<file path="config.mk">
export PLATFORM = asap7
export DESIGN_NAME = serial_command_decoder
export DESIGN_NICKNAME = d
export VERILOG_FILES = /design/src/rtl/serial_command_decoder.sv
export SDC_FILE = /design/constraint.sdc
export NUM_CORES = 1
export LEC_CHECK = 0
export ABC_AREA = 1
export BUFFER_PORTS_ARGS = -buffer_cell BUFx3_ASAP7_75t_R
export CORE_ASPECT_RATIO = 2
export CORE_MARGIN = 1
export CORE_UTILIZATION = 45
export CORNER = BC
export DETAILED_ROUTE_END_ITERATION = 8
export PLACE_DENSITY = 0.77
export SLEW_MARGIN = 20
export SYNTH_ARGS = -nofsm -noshare
export SYNTH_HDL_FRONTEND = slang
export SYNTH_SLANG_ARGS = --single-unit
</file>
<file path="constraint.sdc">
# times in ps, capacitances in fF
create_clock -name CLK -period 750 [get_ports CLK]
set_clock_uncertainty 15 [all_clocks]
set_input_delay 0 -clock CLK [delete_from_list [all_inputs] [get_ports CLK]]
set_output_delay 0 -clock CLK [all_outputs]
set_load 1 [all_outputs]
</file>
<file path="src/rtl/serial_command_decoder.sv">
// Byte-level command decoder for the phased-array serial link: parses read/write/update
// frames, keeps shadow and active delay banks, and drives the read-back byte.
module serial_command_decoder #(
   parameter int NUM_CH  = 16,
   parameter int DELAY_W = 12,
   parameter int TIMEOUT = 1000
) (
   input  logic                      CLK,
   input  logic                      res_n,
   input  logic [7:0]                recievedData,
   input  logic                      recieved,
   output logic [7:0]                sendData,
   output logic [NUM_CH*DELAY_W-1:0] delays,
   output logic                      update,
   output logic                      frame_err,
   output logic [2:0]                dbg_state
);

   localparam int CW = $clog2(TIMEOUT + 1);
   localparam logic [CW-1:0] TO_MAX = CW'(TIMEOUT);

   typedef enum logic [2:0] {
      S_IDLE  = 3'd0,
      S_WR_HI = 3'd1,
      S_WR_LO = 3'd2,
      S_RD_1  = 3'd3,
      S_RD_2  = 3'd4,
      S_RD_3  = 3'd5
   } state_t;

   state_t              state_q, state_d;
   logic                sync1_q, sync2_q, edge_q;
   logic [5:0]          addr_q, addr_d;
   logic [7:0]          hi_q, hi_d;
   logic                upd_pend_q, upd_pend_d;
   logic                load_q, load_d;
   logic [7:0]          send_q, send_d;
   logic                update_q, frame_err_q, frame_err_d;
   logic [CW-1:0]       cnt_q, cnt_d;
   logic [DELAY_W-1:0]  shadow_q [NUM_CH];
   logic [DELAY_W-1:0]  active_q [NUM_CH];

   logic                byte_v, wr_en, load_now;
   logic [5:0]          sel_addr;
   logic [DELAY_W-1:0]  rd_word, wdata;
   logic [15:0]         rd_ext, wword;

   // Byte handshake: recievedData is valid whenever recieved is high; one byte is taken
   // per synchronized rising edge of recieved, there is no back-pressure towards the slave.
   assign byte_v = sync2_q & ~edge_q;

   always_comb begin
      state_d     = state_q;
      addr_d      = addr_q;
      hi_d        = hi_q;
      upd_pend_d  = upd_pend_q;
      send_d      = send_q;
      load_d      = 1'b0;
      load_now    = load_q;
      frame_err_d = 1'b0;
      wr_en       = 1'b0;
      cnt_d       = (cnt_q == TO_MAX) ? cnt_q : cnt_q + 1'b1;
      sel_addr    = (state_q == S_IDLE) ? recievedData[5:0] : addr_q;
      rd_word     = '0;
      for (int i = 0; i < NUM_CH; i++) begin
         if (sel_addr == 6'(i)) rd_word = shadow_q[i];
      end
      rd_ext = '0;
      rd_ext[DELAY_W-1:0] = rd_word;
      wword = {hi_q, recievedData};
      wdata = wword[DELAY_W-1:0];

      if (byte_v) begin
         cnt_d = '0;
         case (state_q)
            S_IDLE: begin
               addr_d = recievedData[5:0];
               send_d = 8'h00;
               case (recievedData[7:6])
                  2'b00: begin
                     state_d = S_RD_1;
                     send_d  = rd_ext[15:8];
                  end
                  2'b01: load_now = 1'b1;
                  default: begin
                     state_d    = S_WR_HI;
                     upd_pend_d = recievedData[6];
                  end
               endcase
            end
            S_WR_HI: begin
               hi_d    = recievedData;
               state_d = S_WR_LO;
            end
            S_WR_LO: begin
               wr_en      = 1'b1;
               load_d     = upd_pend_q;
               upd_pend_d = 1'b0;
               state_d    = S_IDLE;
            end
            S_RD_1: begin
               send_d  = rd_ext[7:0];
               state_d = S_RD_2;
            end
            S_RD_2: begin
               send_d  = 8'h00;
               state_d = S_RD_3;
            end
            default: begin
               send_d  = 8'h00;
               state_d = S_IDLE;
            end
         endcase
      end else if (state_q != S_IDLE && cnt_q == TO_MAX) begin
         // Abandoned partial frame: drop any pending write/update.
         state_d     = S_IDLE;
         send_d      = 8'h00;
         upd_pend_d  = 1'b0;
         frame_err_d = 1'b1;
      end
   end

   always_ff @(posedge CLK or negedge res_n) begin
      if (!res_n) begin
         state_q     <= S_IDLE;
         sync1_q     <= 1'b0;
         sync2_q     <= 1'b0;
         edge_q      <= 1'b0;
         addr_q      <= '0;
         hi_q        <= '0;
         upd_pend_q  <= 1'b0;
         load_q      <= 1'b0;
         send_q      <= '0;
         update_q    <= 1'b0;
         frame_err_q <= 1'b0;
         cnt_q       <= '0;
         for (int i = 0; i < NUM_CH; i++) begin
            shadow_q[i] <= '0;
            active_q[i] <= '0;
         end
      end else begin
         state_q     <= state_d;
         sync1_q     <= recieved;
         sync2_q     <= sync1_q;
         edge_q      <= sync2_q;
         addr_q      <= addr_d;
         hi_q        <= hi_d;
         upd_pend_q  <= upd_pend_d;
         load_q      <= load_d;
         send_q      <= send_d;
         update_q    <= load_now;
         frame_err_q <= frame_err_d;
         cnt_q       <= cnt_d;
         for (int i = 0; i < NUM_CH; i++) begin
            if (wr_en && addr_q == 6'(i)) shadow_q[i] <= wdata;
            if (load_now) active_q[i] <= shadow_q[i];
         end
      end
   end

   always_comb begin
      delays = '0;
      for (int i = 0; i < NUM_CH; i++) begin
         delays[i*DELAY_W +: DELAY_W] = active_q[i];
      end
   end

   assign sendData  = send_q;
   assign update    = update_q;
   assign frame_err = frame_err_q;
   assign dbg_state = state_q;

endmodule

</file>
==> out/qor.csv, run 1 <==
stage,metric,value,unit
status,outcome,completed,
drt,wl_per_cell,2.39,microns
drt,first_pass_iters,5,
min_path,hp-class,input port to asynchronous set/reset pin,
worst_setup_path,endpoint_kind,register,
worst_setup_path,critPathArrivalTime,457,ps
sta,fin_setup_tns,0,ps
global_routing,grt_overflow,0,
final_layout,drive_gt1_share,16.5,%
drt,m4WireLength,924,microns
power,netSwitchingFraction,39.2,%
power,p_seq_share,39.6,%
sta,timing_hold_violations_final,0,
yosys,synth_comb_area_leader,compound AO/OA/AOI/OAI gates,
power,clkPwrFrac,29.7,%
die,die_x,20.1,microns
run,maxCapViolCount,0,
cts,path_clk_slew,15,ps
cts,ctsLongestPathBuffers,3,
yosys,synth.distinct_cells,33,
die,fp.dieArea,771,sq um
drt,wl_m2,2.38,mm
final_layout,diodes,0,
yosys,ys_ff_latch,422,
cts,insertion_delay,75,ps
power,powerDensity,5740,nW/um^2
drt,drc,0,
yosys,synth-adder-area-share,0,%
global_routing,grt_pass1_wl,10.5,mm
sta,relSlewSlack,34.8,%
cts,htree_levels,1,
global_routing,grt_max_degree,131,
final_layout,final_net_count,2677,
yosys,synthSimpleGateAreaFrac,18.9,%
power,p_int,1.21,mW
cts,cts_tree,done,
worst_setup_path,critPathMaxFanout,71,
drt,ant_nets,0,
yosys,syn_area,296,sq um
yosys,yosysSeqAreaShare,54.0,%
cts,cts_made_buffers,20,
yosys,synth-xor-area-share,0,%
sta,rsz0062_at_grt,false,
cts,cts_root_buffer,BUFx8,
worst_setup_path,cp-start-kind,register,
power,vdd_ir_drop_max,2.36,mV
drt,wirelength,7.05,mm
placement,dp_hpwl,5.06,mm
sta,worstMarginPinSlew,209,ps
placement,dp_cells,2856,
die,core_area,654,sq um
sta,fin_crit,417,ps
final_layout,fin_cells,2947,
placement,numPortBuffers,215,
yosys,ys_warn_count,1,
power,p_leak,166,nW
placement,place_congestion,0.658,
global_routing,grt_pass1_vias,17700,
power,power_switching,0.780,mW
drt,dr_wl_m3,3.56,mm
sta,fmax,2400,MHz
worst_setup_path,required,790,ps
yosys,synthCells,2058,
drt,first_iter_violations,749,
sta,period_share,55.7,%
power,power_frac_comb,30.7,%
die,rows,134,
die,die_h,38.3,microns
cts,cts.sinks,422,
sta,setup_viol,0,
final_layout,mostFrequentLayoutCells,"DFFASRHQNx1, TIEHIx1, AO21x1",
drt,via_per_inst,6.90,
die,initial_core_util,45.3,%
final_layout,fillers,3240,
yosys,avgSynthCellArea,0.144,sq um
yosys,synth_compound_area_share,19.1,%
die,io_pins,216,
drt,vias,20300,
worst_setup_path,crit_type,register to register,
final_layout,area_growth,17.0,%
sta,drv_slew,0,
global_routing,track_usage,10.8,%
cell usage after synthesis:
| master | number | area share (%) |
|---|---|---|
| NOR2x1 | 396 | 12 |
| OR2x2 | 1 | 0.030 |
| AOI221x1 | 2 | 0.14 |
| BUFx6f | 5 | 0.25 |
| AND3x1 | 57 | 1.7 |
| AOI22x1 | 2 | 0.098 |
| AOI21x1 | 38 | 1.5 |
| NAND3x1 | 15 | 0.81 |
| DFFASRHQNx1 | 422 | 54 |
| NAND2x2 | 6 | 0.30 |
| INVx2 | 9 | 0.18 |
| AND4x1 | 3 | 0.10 |
| OA21x2 | 63 | 2.2 |
| AND2x4 | 2 | 0.098 |
| BUFx3 | 2 | 0.059 |
| TIEHIx1 | 1 | 0.015 |
| INVx4 | 1 | 0.030 |
| NAND3x2 | 1 | 0.098 |
| AO21x1 | 406 | 12 |
| OA22x2 | 5 | 0.25 |
| NOR3x1 | 10 | 0.54 |
| OR5x1 | 1 | 0.039 |
| AOI211x1 | 2 | 0.12 |
| BUFx2 | 103 | 2.5 |
| OAI21x1 | 53 | 2.1 |
| AND2x2 | 28 | 0.83 |
| BUFx4f | 3 | 0.12 |
| OR4x1 | 4 | 0.14 |
| NAND2x1 | 68 | 2.0 |
| NOR2x2 | 11 | 0.54 |
| INVx1 | 322 | 4.8 |
| AO221x1 | 7 | 0.34 |
| OAI22x1 | 9 | 0.44 |
cell type report:
type | count | area (sq um) | area share (%)
sequential | 422 | 160 | 46.2
inverter | 332 | 14.7 | 4.24
timing repair buffer | 278 | 24.3 | 7.01
tap | 268 | 7.81 | 2.26
tie | 422 | 18.5 | 5.33
clock buffer | 28 | 7.60 | 2.19
clock inverter | 7 | 0.962 | 0.278
multi-input combinational | 1190 | 113 | 32.5
per-stage QoR:
| step | total power, mW | worst slack (ps) | hold slack (ps) | cell area (sq um) | util [%] |
|---|---|---|---|---|---|
| 4_1_cts | 1.99 | 360 | 0.466 | 346 | 52.9 |
| 3_3_place_gp | 1.39 | 366 | -14.5 | 334 | 51.0 |
| 5_1_grt | 2.04 | 322 | 1.27 | 347 | 52.9 |
| 2_1_floorplan | 1.24 | 428 | -31.9 | 315 | - |
| 6_report | 1.99 | 333 | 1.49 | 347 | 52.9 |
| 3_5_place_dp | 1.40 | 362 | -14.5 | 334 | 51.0 |
repair_timing:
item / CTS / global route
hold endpoints to repair: 334 / 0
setup buffers: 0 / 0
hold buffers: 55 / 0
layer usage:
metal	vias up	share of wire, %	track usage, %
M1	7255	-	-
M2	11300	34	26.3
M3	1625	51	22.4
M4	123	13	2.18
M5	4	2.4	2.00
M6	4	0	0.00809
M7	-	0.11	0.0854
worst max-delay path: stages, from the launching register on:
cell,delay [ps]
DFFASRHQNx1,46
NOR2x1,80
AND3x1,37
NOR2x2,53
BUFx6f,40
BUFx16f,31
NOR2x1,20
AO21x1,15
logic make-up (layout without fill, tap and decap cells):
logic type | count (synthesis) | after routing
AND/OR/NAND/NOR | 603 | 603
AO/OA/AOI/OAI | 587 | 587
buffers and inverters | 445 | 645
flip-flops | 422 | 422
other | 1 | 422
worst paths after layout:
kind                            startpoint       endpoint  slack (ps)  cells after the start
max                                sync2_q     delays[97]         333                      7
min                                  res_n      delays[3]           1                      6
max reg2reg                        sync2_q     delays[97]         333                      7
min reg2reg                        sync1_q        sync2_q          19                      1
max in group asynchronous            res_n    delays[120]         643                      6
min in group CLK           recievedData[7]  shadow_q[103]           4                      6
power by group through the flow:
stage	Combinational, mW	Sequential (mW)	Clock (mW)
3_3_place_gp	0.593	0.801	0
6_report	0.612	0.788	0.590
2_1_floorplan	0.468	0.775	0
4_1_cts	0.609	0.788	0.591
5_1_grt	0.638	0.791	0.613
3_5_place_dp	0.599	0.802	0
state kept, by name, summed over array words and instances, names as in the netlist:
| name | flops |
|---|---|
| sync2_q | 1 |
| update | 1 |
| cnt_q | 10 |
| dbg_state | 3 |
| delays | 192 |
| frame_err | 1 |
| load_q | 1 |
| upd_pend_q | 1 |
| sync1_q | 1 |
| shadow_q | 192 |
| addr_q | 6 |
| edge_q | 1 |
| hi_q | 4 |
| sendData | 8 |
(Power assumes the default switching activity.)
==> run 2: changes to the inputs <==
ABC_AREA = 0   (was 1)
clock period = 420 ps   (was 750 ps; I/O delays follow)
==> run 2 against run 1 <==
  * Combinational power rose to 4.0 times the previous value
  * Clock-buffer cell count down 1
  * Non-clock buffer count up 12
  * First-iteration DRC count down 2.3%
  * Worst hold slack better by 3.7 ps
  * Critical path type unchanged
  * Largest cell class unchanged
  * Largest power group unchanged
==> out/qor.csv, run 2 <==
stage,metric,value,unit,change
status,outcome,completed,,unchanged
global_routing,grt_max_degree,137,,was 131
final_layout,utilization,52.9,%,about the same
final_layout,final_net_count,2539,,was 2677
placement,numPortBuffers,215,,unchanged
sta,rsz0062_at_grt,false,,unchanged
worst_setup_path,critPathSlowestCell,DFFASRHQNx1,,was NOR2x1
final_layout,area_growth,16.4,%,was 17.0%
global_routing,grt_pass1_wl,10.8,mm,was 10.5 mm
drt,drc,0,,unchanged
die,rows,133,,was 134
sta,fin_crit,393,ps,was 417 ps
drt,wirelength,7.45,mm,was 7.05 mm
cts,htree_levels,1,,unchanged
yosys,async_flop_share,100,%,unchanged
drt,ant_nets,0,,unchanged
global_routing,grt_overflow,0,,unchanged
cts,path_clk_slew,17,ps,was 15 ps
die,core_area,646,sq um,was 654 sq um
yosys,synth_commonest_cells,"DFFASRHQNx1, OA21x2, NAND2x1",,"was DFFASRHQNx1, AO21x1, NOR2x1"
worst_setup_path,rrSetupSlack,27,ps,was 333 ps
min_path,hp-class,input port to asynchronous set/reset pin,,unchanged
die,io_pins,216,,unchanged
power,power,6.04,mW,was 1.99 mW
run,maxCapViolCount,0,,unchanged
worst_setup_path,r2r_cells,8,,was 7
yosys,yosysSeqAreaShare,54.5,%,was 54.0%
worst_setup_path,rr_startpoint,dbg_state[0],,was sync2_q
drt,vias,20200,,was 20300
worst_setup_path,cp_cell_sequence,NAND3x2 -> NOR2x1 -> NAND2x1 -> OA21x2 -> INVx3 -> BUFx6f -> NAND2x1 -> OA21x2,,was NOR2x1 -> AND3x1 -> NOR2x2 -> BUFx6f -> BUFx16f -> NOR2x1 -> AO21x1
die,die_x,20.1,microns,about the same
cts,cts_tree,done,,unchanged
placement,place_area,330,sq um,was 334 sq um
placement,dp_hpwl,5.52,mm,was 5.06 mm
worst_setup_path,critPathArrivalTime,430,ps,was 457 ps
worst_setup_path,required,457,ps,was 790 ps
worst_setup_path,endpoint_kind,register,,unchanged
yosys,avgSynthCellArea,0.151,sq um,was 0.144 sq um
yosys,ys.flop_type,DFFASRHQNx1,,unchanged
yosys,syn_area,293,sq um,was 296 sq um
yosys,yosysMostFrequentCell,DFFASRHQNx1,,unchanged
drt,first_iter_violations,732,,was 749
die,initial_core_util,45.4,%,was 45.3%
final_layout,mostFrequentLayoutCells,"DFFASRHQNx1, TIEHIx1, OA21x2",,"was DFFASRHQNx1, TIEHIx1, AO21x1"
worst_setup_path,crit_type,register to register,,unchanged
power,vdd_ir_drop_max,6.20,mV,was 2.36 mV
sta,worstMarginPinSlew,166,ps,was 209 ps
power,power_frac_comb,40.1,%,was 30.7%
cts,insertion_delay,72,ps,was 75 ps
yosys,ys_warn_count,1,,unchanged
yosys,synthTopCellsByArea,"DFFASRHQNx1, OA21x2, NAND2x1, INVx1, BUFx2",,"was DFFASRHQNx1, AO21x1, NOR2x1, INVx1, BUFx2"
cts,cts.sinks,422,,unchanged
placement,place_congestion,0.674,,was 0.658
global_routing,grt_pass1_vias,18100,,was 17700
sta,setup_viol,0,,unchanged
worst_setup_path,cp-start-kind,register,,unchanged
yosys,ys_ff_latch,422,,unchanged
cts,cts_made_buffers,19,,was 20
yosys,synth.largest_area_cell,DFFASRHQNx1,,unchanged
power,p_int,3.99,mW,was 1.21 mW
sta,period_share,93.6,%,was 55.7%
die,die_h,38.1,microns,was 38.3 microns
die,fp.dieArea,764,sq um,was 771 sq um
drt,via_per_inst,7.19,,was 6.90
final_layout,drive_gt1_share,33.4,%,was 16.5%
worst_setup_path,critPathCapture,delays[28],,was delays[97]
final_layout,diodes,0,,unchanged
power,netSwitchingFraction,33.9,%,was 39.2%
worst_setup_path,startpoint,dbg_state[0],,was sync2_q
sta,fin_setup_tns,0,ps,unchanged
power,clkPwrFrac,15.7,%,was 29.7%
global_routing,track_usage,11.5,%,was 10.8%
sta,relSlewSlack,48.3,%,was 34.8%
cts,ctsLongestPathBuffers,3,,unchanged
yosys,post-synth-top-area-fraction,54.5,%,was 54.0%
worst_setup_path,critPathMaxFanout,44,,was 71
final_layout,final_area,341,sq um,was 347 sq um
sta,fmax,2540,MHz,was 2400 MHz
drt,wl_per_cell,2.65,microns,was 2.39 microns
sta,drv_slew,0,,unchanged
cts,cts_root_buffer,BUFx8,,unchanged
power,power_switching,2.05,mW,was 0.780 mW
drt,first_pass_iters,4,,was 5
power,p_seq_share,44.3,%,was 39.6%
power,powerDensity,17700,nW/um^2,was 5740 nW/um^2
worst_setup_path,r2r-end,delays[28],,was delays[97]
power,p_leak,168,nW,was 166 nW
worst_setup_path,slowest_delay,76,ps,was 80 ps
cts,cts_setup_buffers,0,,unchanged
cts,hold_buffers,53,,was 55
yosys,synth.distinct_cells,37,,was 33
sta,timing_hold_violations_final,0,,unchanged
yosys,synthCells,1937,,was 2058
run 2: changes by cell type after synthesis, moves of 30 or more:
cell     previous run  this run
AOI21x1            38         7
NOR2x1            396        37
INVx1             322       232
AO21x1            406        83
NAND2x1            68       384
OR3x1               0        35
OA211x2             0        30
OA21x2             63       399
OAI21x1            53         5
run 2: through the flow:
step / hold WS (ps) / worst slack (ps) / std cells
floorplan: -31.9 / 102 / 2358
global placement: -14.6 / 59.7 / 2719
detailed placement: -14.6 / 54.0 / 2719
CTS: 0.255 / 52.7 / 2805
global route: 3.40 / 33.9 / 2806
finish: 5.24 / 26.8 / 2806
run 2: area by class of cell:
cell class / count / area [sq um]
Multi-Input combinational cell: 1141 / 112
Timing Repair Buffer: 290 / 25.9
Tie cell: 422 / 18.5
Clock inverter: 6 / 0.496
Clock buffer: 27 / 6.66
Inverter: 232 / 10.2
Sequential cell: 422 / 160
Fill cell: 3286 / 304
Tap cell: 266 / 7.76
run 2: cell families after synthesis:
logic type | count (synthesis) | synth area share, %
flip-flops | 422 | 54.5
AO/OA/AOI/OAI | 590 | 21.4
AND/OR/NAND/NOR | 549 | 16.6
buffers and inverters | 373 | 7.28
other | 1 | 0.0149
XOR/XNOR | 2 | 0.109
run 2: layer usage:
metal / GRT usage [%] / wire length [microns] / part of all wire [%]
M2: 22.7 / 2150 / 29
M3: 26.1 / 4020 / 54
M4: 1.84 / 765 / 10
M5: 4.94 / 484 / 6.5
M6: 0.0162 / 2 / 0.027
M7: 0.226 / 21 / 0.28
run 2: worst min-delay path by stage:
stage	endpoint	slack (ps)	cells after the start
4_1_cts	sync1_q	0.3	9
6_report	sendData[6]	5	6
5_1_grt	shadow_q[55]	3	6
3_3_place_gp	sync1_q	-15	1
3_5_place_dp	sync1_q	-15	1
2_1_floorplan	addr_q[0]	-32	0
run 2: power by group through the flow:
stage	combinational [mW]	clock, mW	sequential, mW
floorplan	1.68	0	2.56
CTS	2.43	0.949	2.67
finish	2.42	0.946	2.68
global route	2.53	0.983	2.70
detailed placement	2.40	0	2.71
global placement	2.37	0	2.70
run 2: critical path, delay by kind of cell (launching register included):
kind	cells	cell delay [ps]
AO/OA/AOI/OAI	2	52
buffers and inverters	2	86
flip-flops	1	76
AND/OR/NAND/NOR	4	101
==> run 3: changes to the inputs <==
RECOVER_POWER = 50   (was unset)
==> run 3 against run 2 <==
  * Setup slack gained 3.5 ps
  * Total power is 1.3% lower
  * Cell area shrank 0.65%
  * Largest power group unchanged
  * Worst hold slack improved by 0.29 ps
  * Sequential share of layout area grew 0.30 points
  * The flow now finishes with violations (max-slew violations)
  * Via count is essentially flat
  * Largest cell class unchanged
  * First-iteration DRC count decreased by 6.7%
  * Global-route usage unchanged
  * Critical endpoint is now delays[7]
  * Sequential cell count unchanged
  * Utilization is 0.34 points lower
  * Clock power is essentially flat
==> out/qor.csv, run 3 (synthesis gave the netlist of run 2 again) <==
stage,metric,value,unit,change
drt,first_pass_iters,4,,unchanged
sta,setup_viol,0,,unchanged
power,vdd_ir_drop_max,6.18,mV,was 6.20 mV
worst_setup_path,critPathBufInv,2,,unchanged
sta,period_share,92.8,%,was 93.6%
final_layout,final_area,339,sq um,was 341 sq um
worst_setup_path,required,460,ps,was 457 ps
final_layout,drive_gt1_share,33.4,%,unchanged
placement,dp_hpwl,5.52,mm,unchanged
die,io_pins,216,,unchanged
cts,cts_root_buffer,BUFx8,,unchanged
power,netSwitchingFraction,34.2,%,was 33.9%
run,maxCapViolCount,0,,unchanged
worst_setup_path,slowest_delay,76,ps,about the same
die,rows,133,,unchanged
die,initial_core_util,45.4,%,unchanged
drt,wirelength,7.45,mm,about the same
status,violations,max-slew violations,,
power,power_switching,2.04,mW,was 2.05 mW
sta,setup_slack,30.3,ps,was 26.8 ps
power,p_leak,165,nW,was 168 nW
power,p_seq_share,44.9,%,was 44.3%
global_routing,grt_overflow,0,,unchanged
power,clkPwrFrac,15.9,%,was 15.7%
cts,cts_made_buffers,19,,unchanged
cts,path_clk_slew,18,ps,was 17 ps
worst_setup_path,cp-start-kind,register,,unchanged
global_routing,grt_pass1_wl,10.8,mm,unchanged
sta,fin_crit,390,ps,was 393 ps
sta,drv_slew,16,,was 0
global_routing,track_usage,11.5,%,unchanged
worst_setup_path,critPathSlowestCell,DFFASRHQNx1,,unchanged
cts,ctsLongestPathBuffers,3,,unchanged
cts,htree_levels,1,,unchanged
drt,ant_nets,0,,unchanged
die,die_x,20.1,microns,unchanged
global_routing,grt_pass1_vias,18100,,unchanged
worst_setup_path,r2r_cells,8,,unchanged
final_layout,final_net_count,2539,,unchanged
final_layout,area_growth,15.6,%,was 16.4%
worst_setup_path,critPathMaxFanout,44,,unchanged
sta,worstMarginPinSlew,327,ps,was 166 ps
final_layout,mostFrequentLayoutCells,"DFFASRHQNx1, TIEHIx1, OA21x2",,unchanged
power,p_int,3.93,mW,was 3.99 mW
die,core_area,646,sq um,unchanged
worst_setup_path,crit_type,register to register,,unchanged
drt,vias,20200,,about the same
worst_setup_path,cp_num_cells,8,,unchanged
placement,place_area,330,sq um,unchanged
cts,insertion_delay,71,ps,was 72 ps
min_path,hold_depth,6,,
worst_setup_path,critPathArrivalTime,430,ps,about the same
placement,place_congestion,0.674,,unchanged
final_layout,diodes,0,,unchanged
sta,timing_hold_violations_final,0,,unchanged
status,outcome,"complete, but fails checks",,was completed
sta,fmax,2570,MHz,was 2540 MHz
sta,fin_setup_tns,0,ps,unchanged
sta,relSlewSlack,-2.34,%,was 48.3%
sta,rsz0062_at_grt,false,,unchanged
worst_setup_path,cp_cell_sequence,NAND3x2 -> NOR2x1 -> NAND2x1 -> OA21x2 -> INVx3 -> BUFx6f -> NAND2x1 -> OA21x2,,unchanged
drt,first_iter_violations,683,,was 732
cts,cts.sinks,422,,unchanged
placement,numPortBuffers,215,,unchanged
min_path,hp-class,input port to register,,was input port to asynchronous set/reset pin
die,fp.dieArea,764,sq um,unchanged
drt,drc,0,,unchanged
drt,via_per_inst,7.20,,was 7.19
power,powerDensity,17600,nW/um^2,was 17700 nW/um^2
cts,cts_tree,done,,unchanged
worst_setup_path,endpoint_kind,register,,unchanged
drt,wl_per_cell,2.66,microns,was 2.65 microns
die,die_h,38.1,microns,unchanged
placement,place_ws,54.0,ps,unchanged
worst_setup_path,crit_family,simple AND/OR/NAND/NOR gates,,unchanged
power,power,5.97,mW,was 6.04 mW
global_routing,grt_max_degree,137,,unchanged
power,power_frac_comb,39.3,%,was 40.1%
[run 3: cell types whose count changed in the layout (fill, tap and decap cells not counted)]
cell,delta
BUFx6f,-4
BUFx16f,-1
BUFx8,-2
BUFx3,-102
BUFx4,+1
BUFx2,+108
[run 3: layout make-up]
class	count	area, sq um
fill	3319	307
tap	266	7.76
clock inverter	6	0.496
tie	422	18.5
multi-input combinational	1141	112
timing repair buffer	290	23.7
clock buffer	27	6.66
inverter	232	10.2
sequential	422	160
[run 3: per-layer routing]
layer  track usage, %  vias up  wire length [microns]
M4               1.84      258                    750
M7              0.226        -                      6
M2               22.7    11300                   2170
M5               4.94        2                    478
M1                  -     7048                      -
M3               26.1     1628                   4040
M6             0.0162        2                      0
[run 3: tightest hold or removal path: stages]
cell and delay, ps:
BUFx2 10, BUFx2 12, BUFx2 12, BUFx3 12, BUFx2 31, OA21x2 25
[run 3: worst paths after layout]
check	startpoint	to	slack [ps]
min in group asynchronous	res_n	shadow_q[180]	18
worst max register to register	dbg_state[0]	delays[7]	30
worst min-delay path	recievedData[6]	shadow_q[114]	6
max in group asynchronous	res_n	delays[28]	147
worst max-delay path	dbg_state[0]	delays[7]	30
worst min register to register	sync1_q	sync2_q	17
[run 3: per-stage QoR]
stage               hold WS (ps)  util, %  instances
floorplan                  -31.9        -       2358
global placement           -14.6     51.1       2719
detailed placement         -14.6     51.1       2719
CTS                        0.255     52.8       2805
global route                3.40     52.5       2806
finish                      5.52     52.5       2806
[run 3: power groups by stage]
stage	clock network [mW]	logic [mW]	registers [mW]
after floorplan	0	1.68	2.56
after global placement	0	2.37	2.70
after detailed placement	0	2.40	2.71
after CTS	0.949	2.43	2.67
after global routing	0.983	2.45	2.70
final	0.946	2.34	2.68
[run 3: timing repair]
item                                   4_1_cts  5_1_grt
hold buffers                                53        0
setup buffers                                0        0
endpoints found under the hold margin      314        0
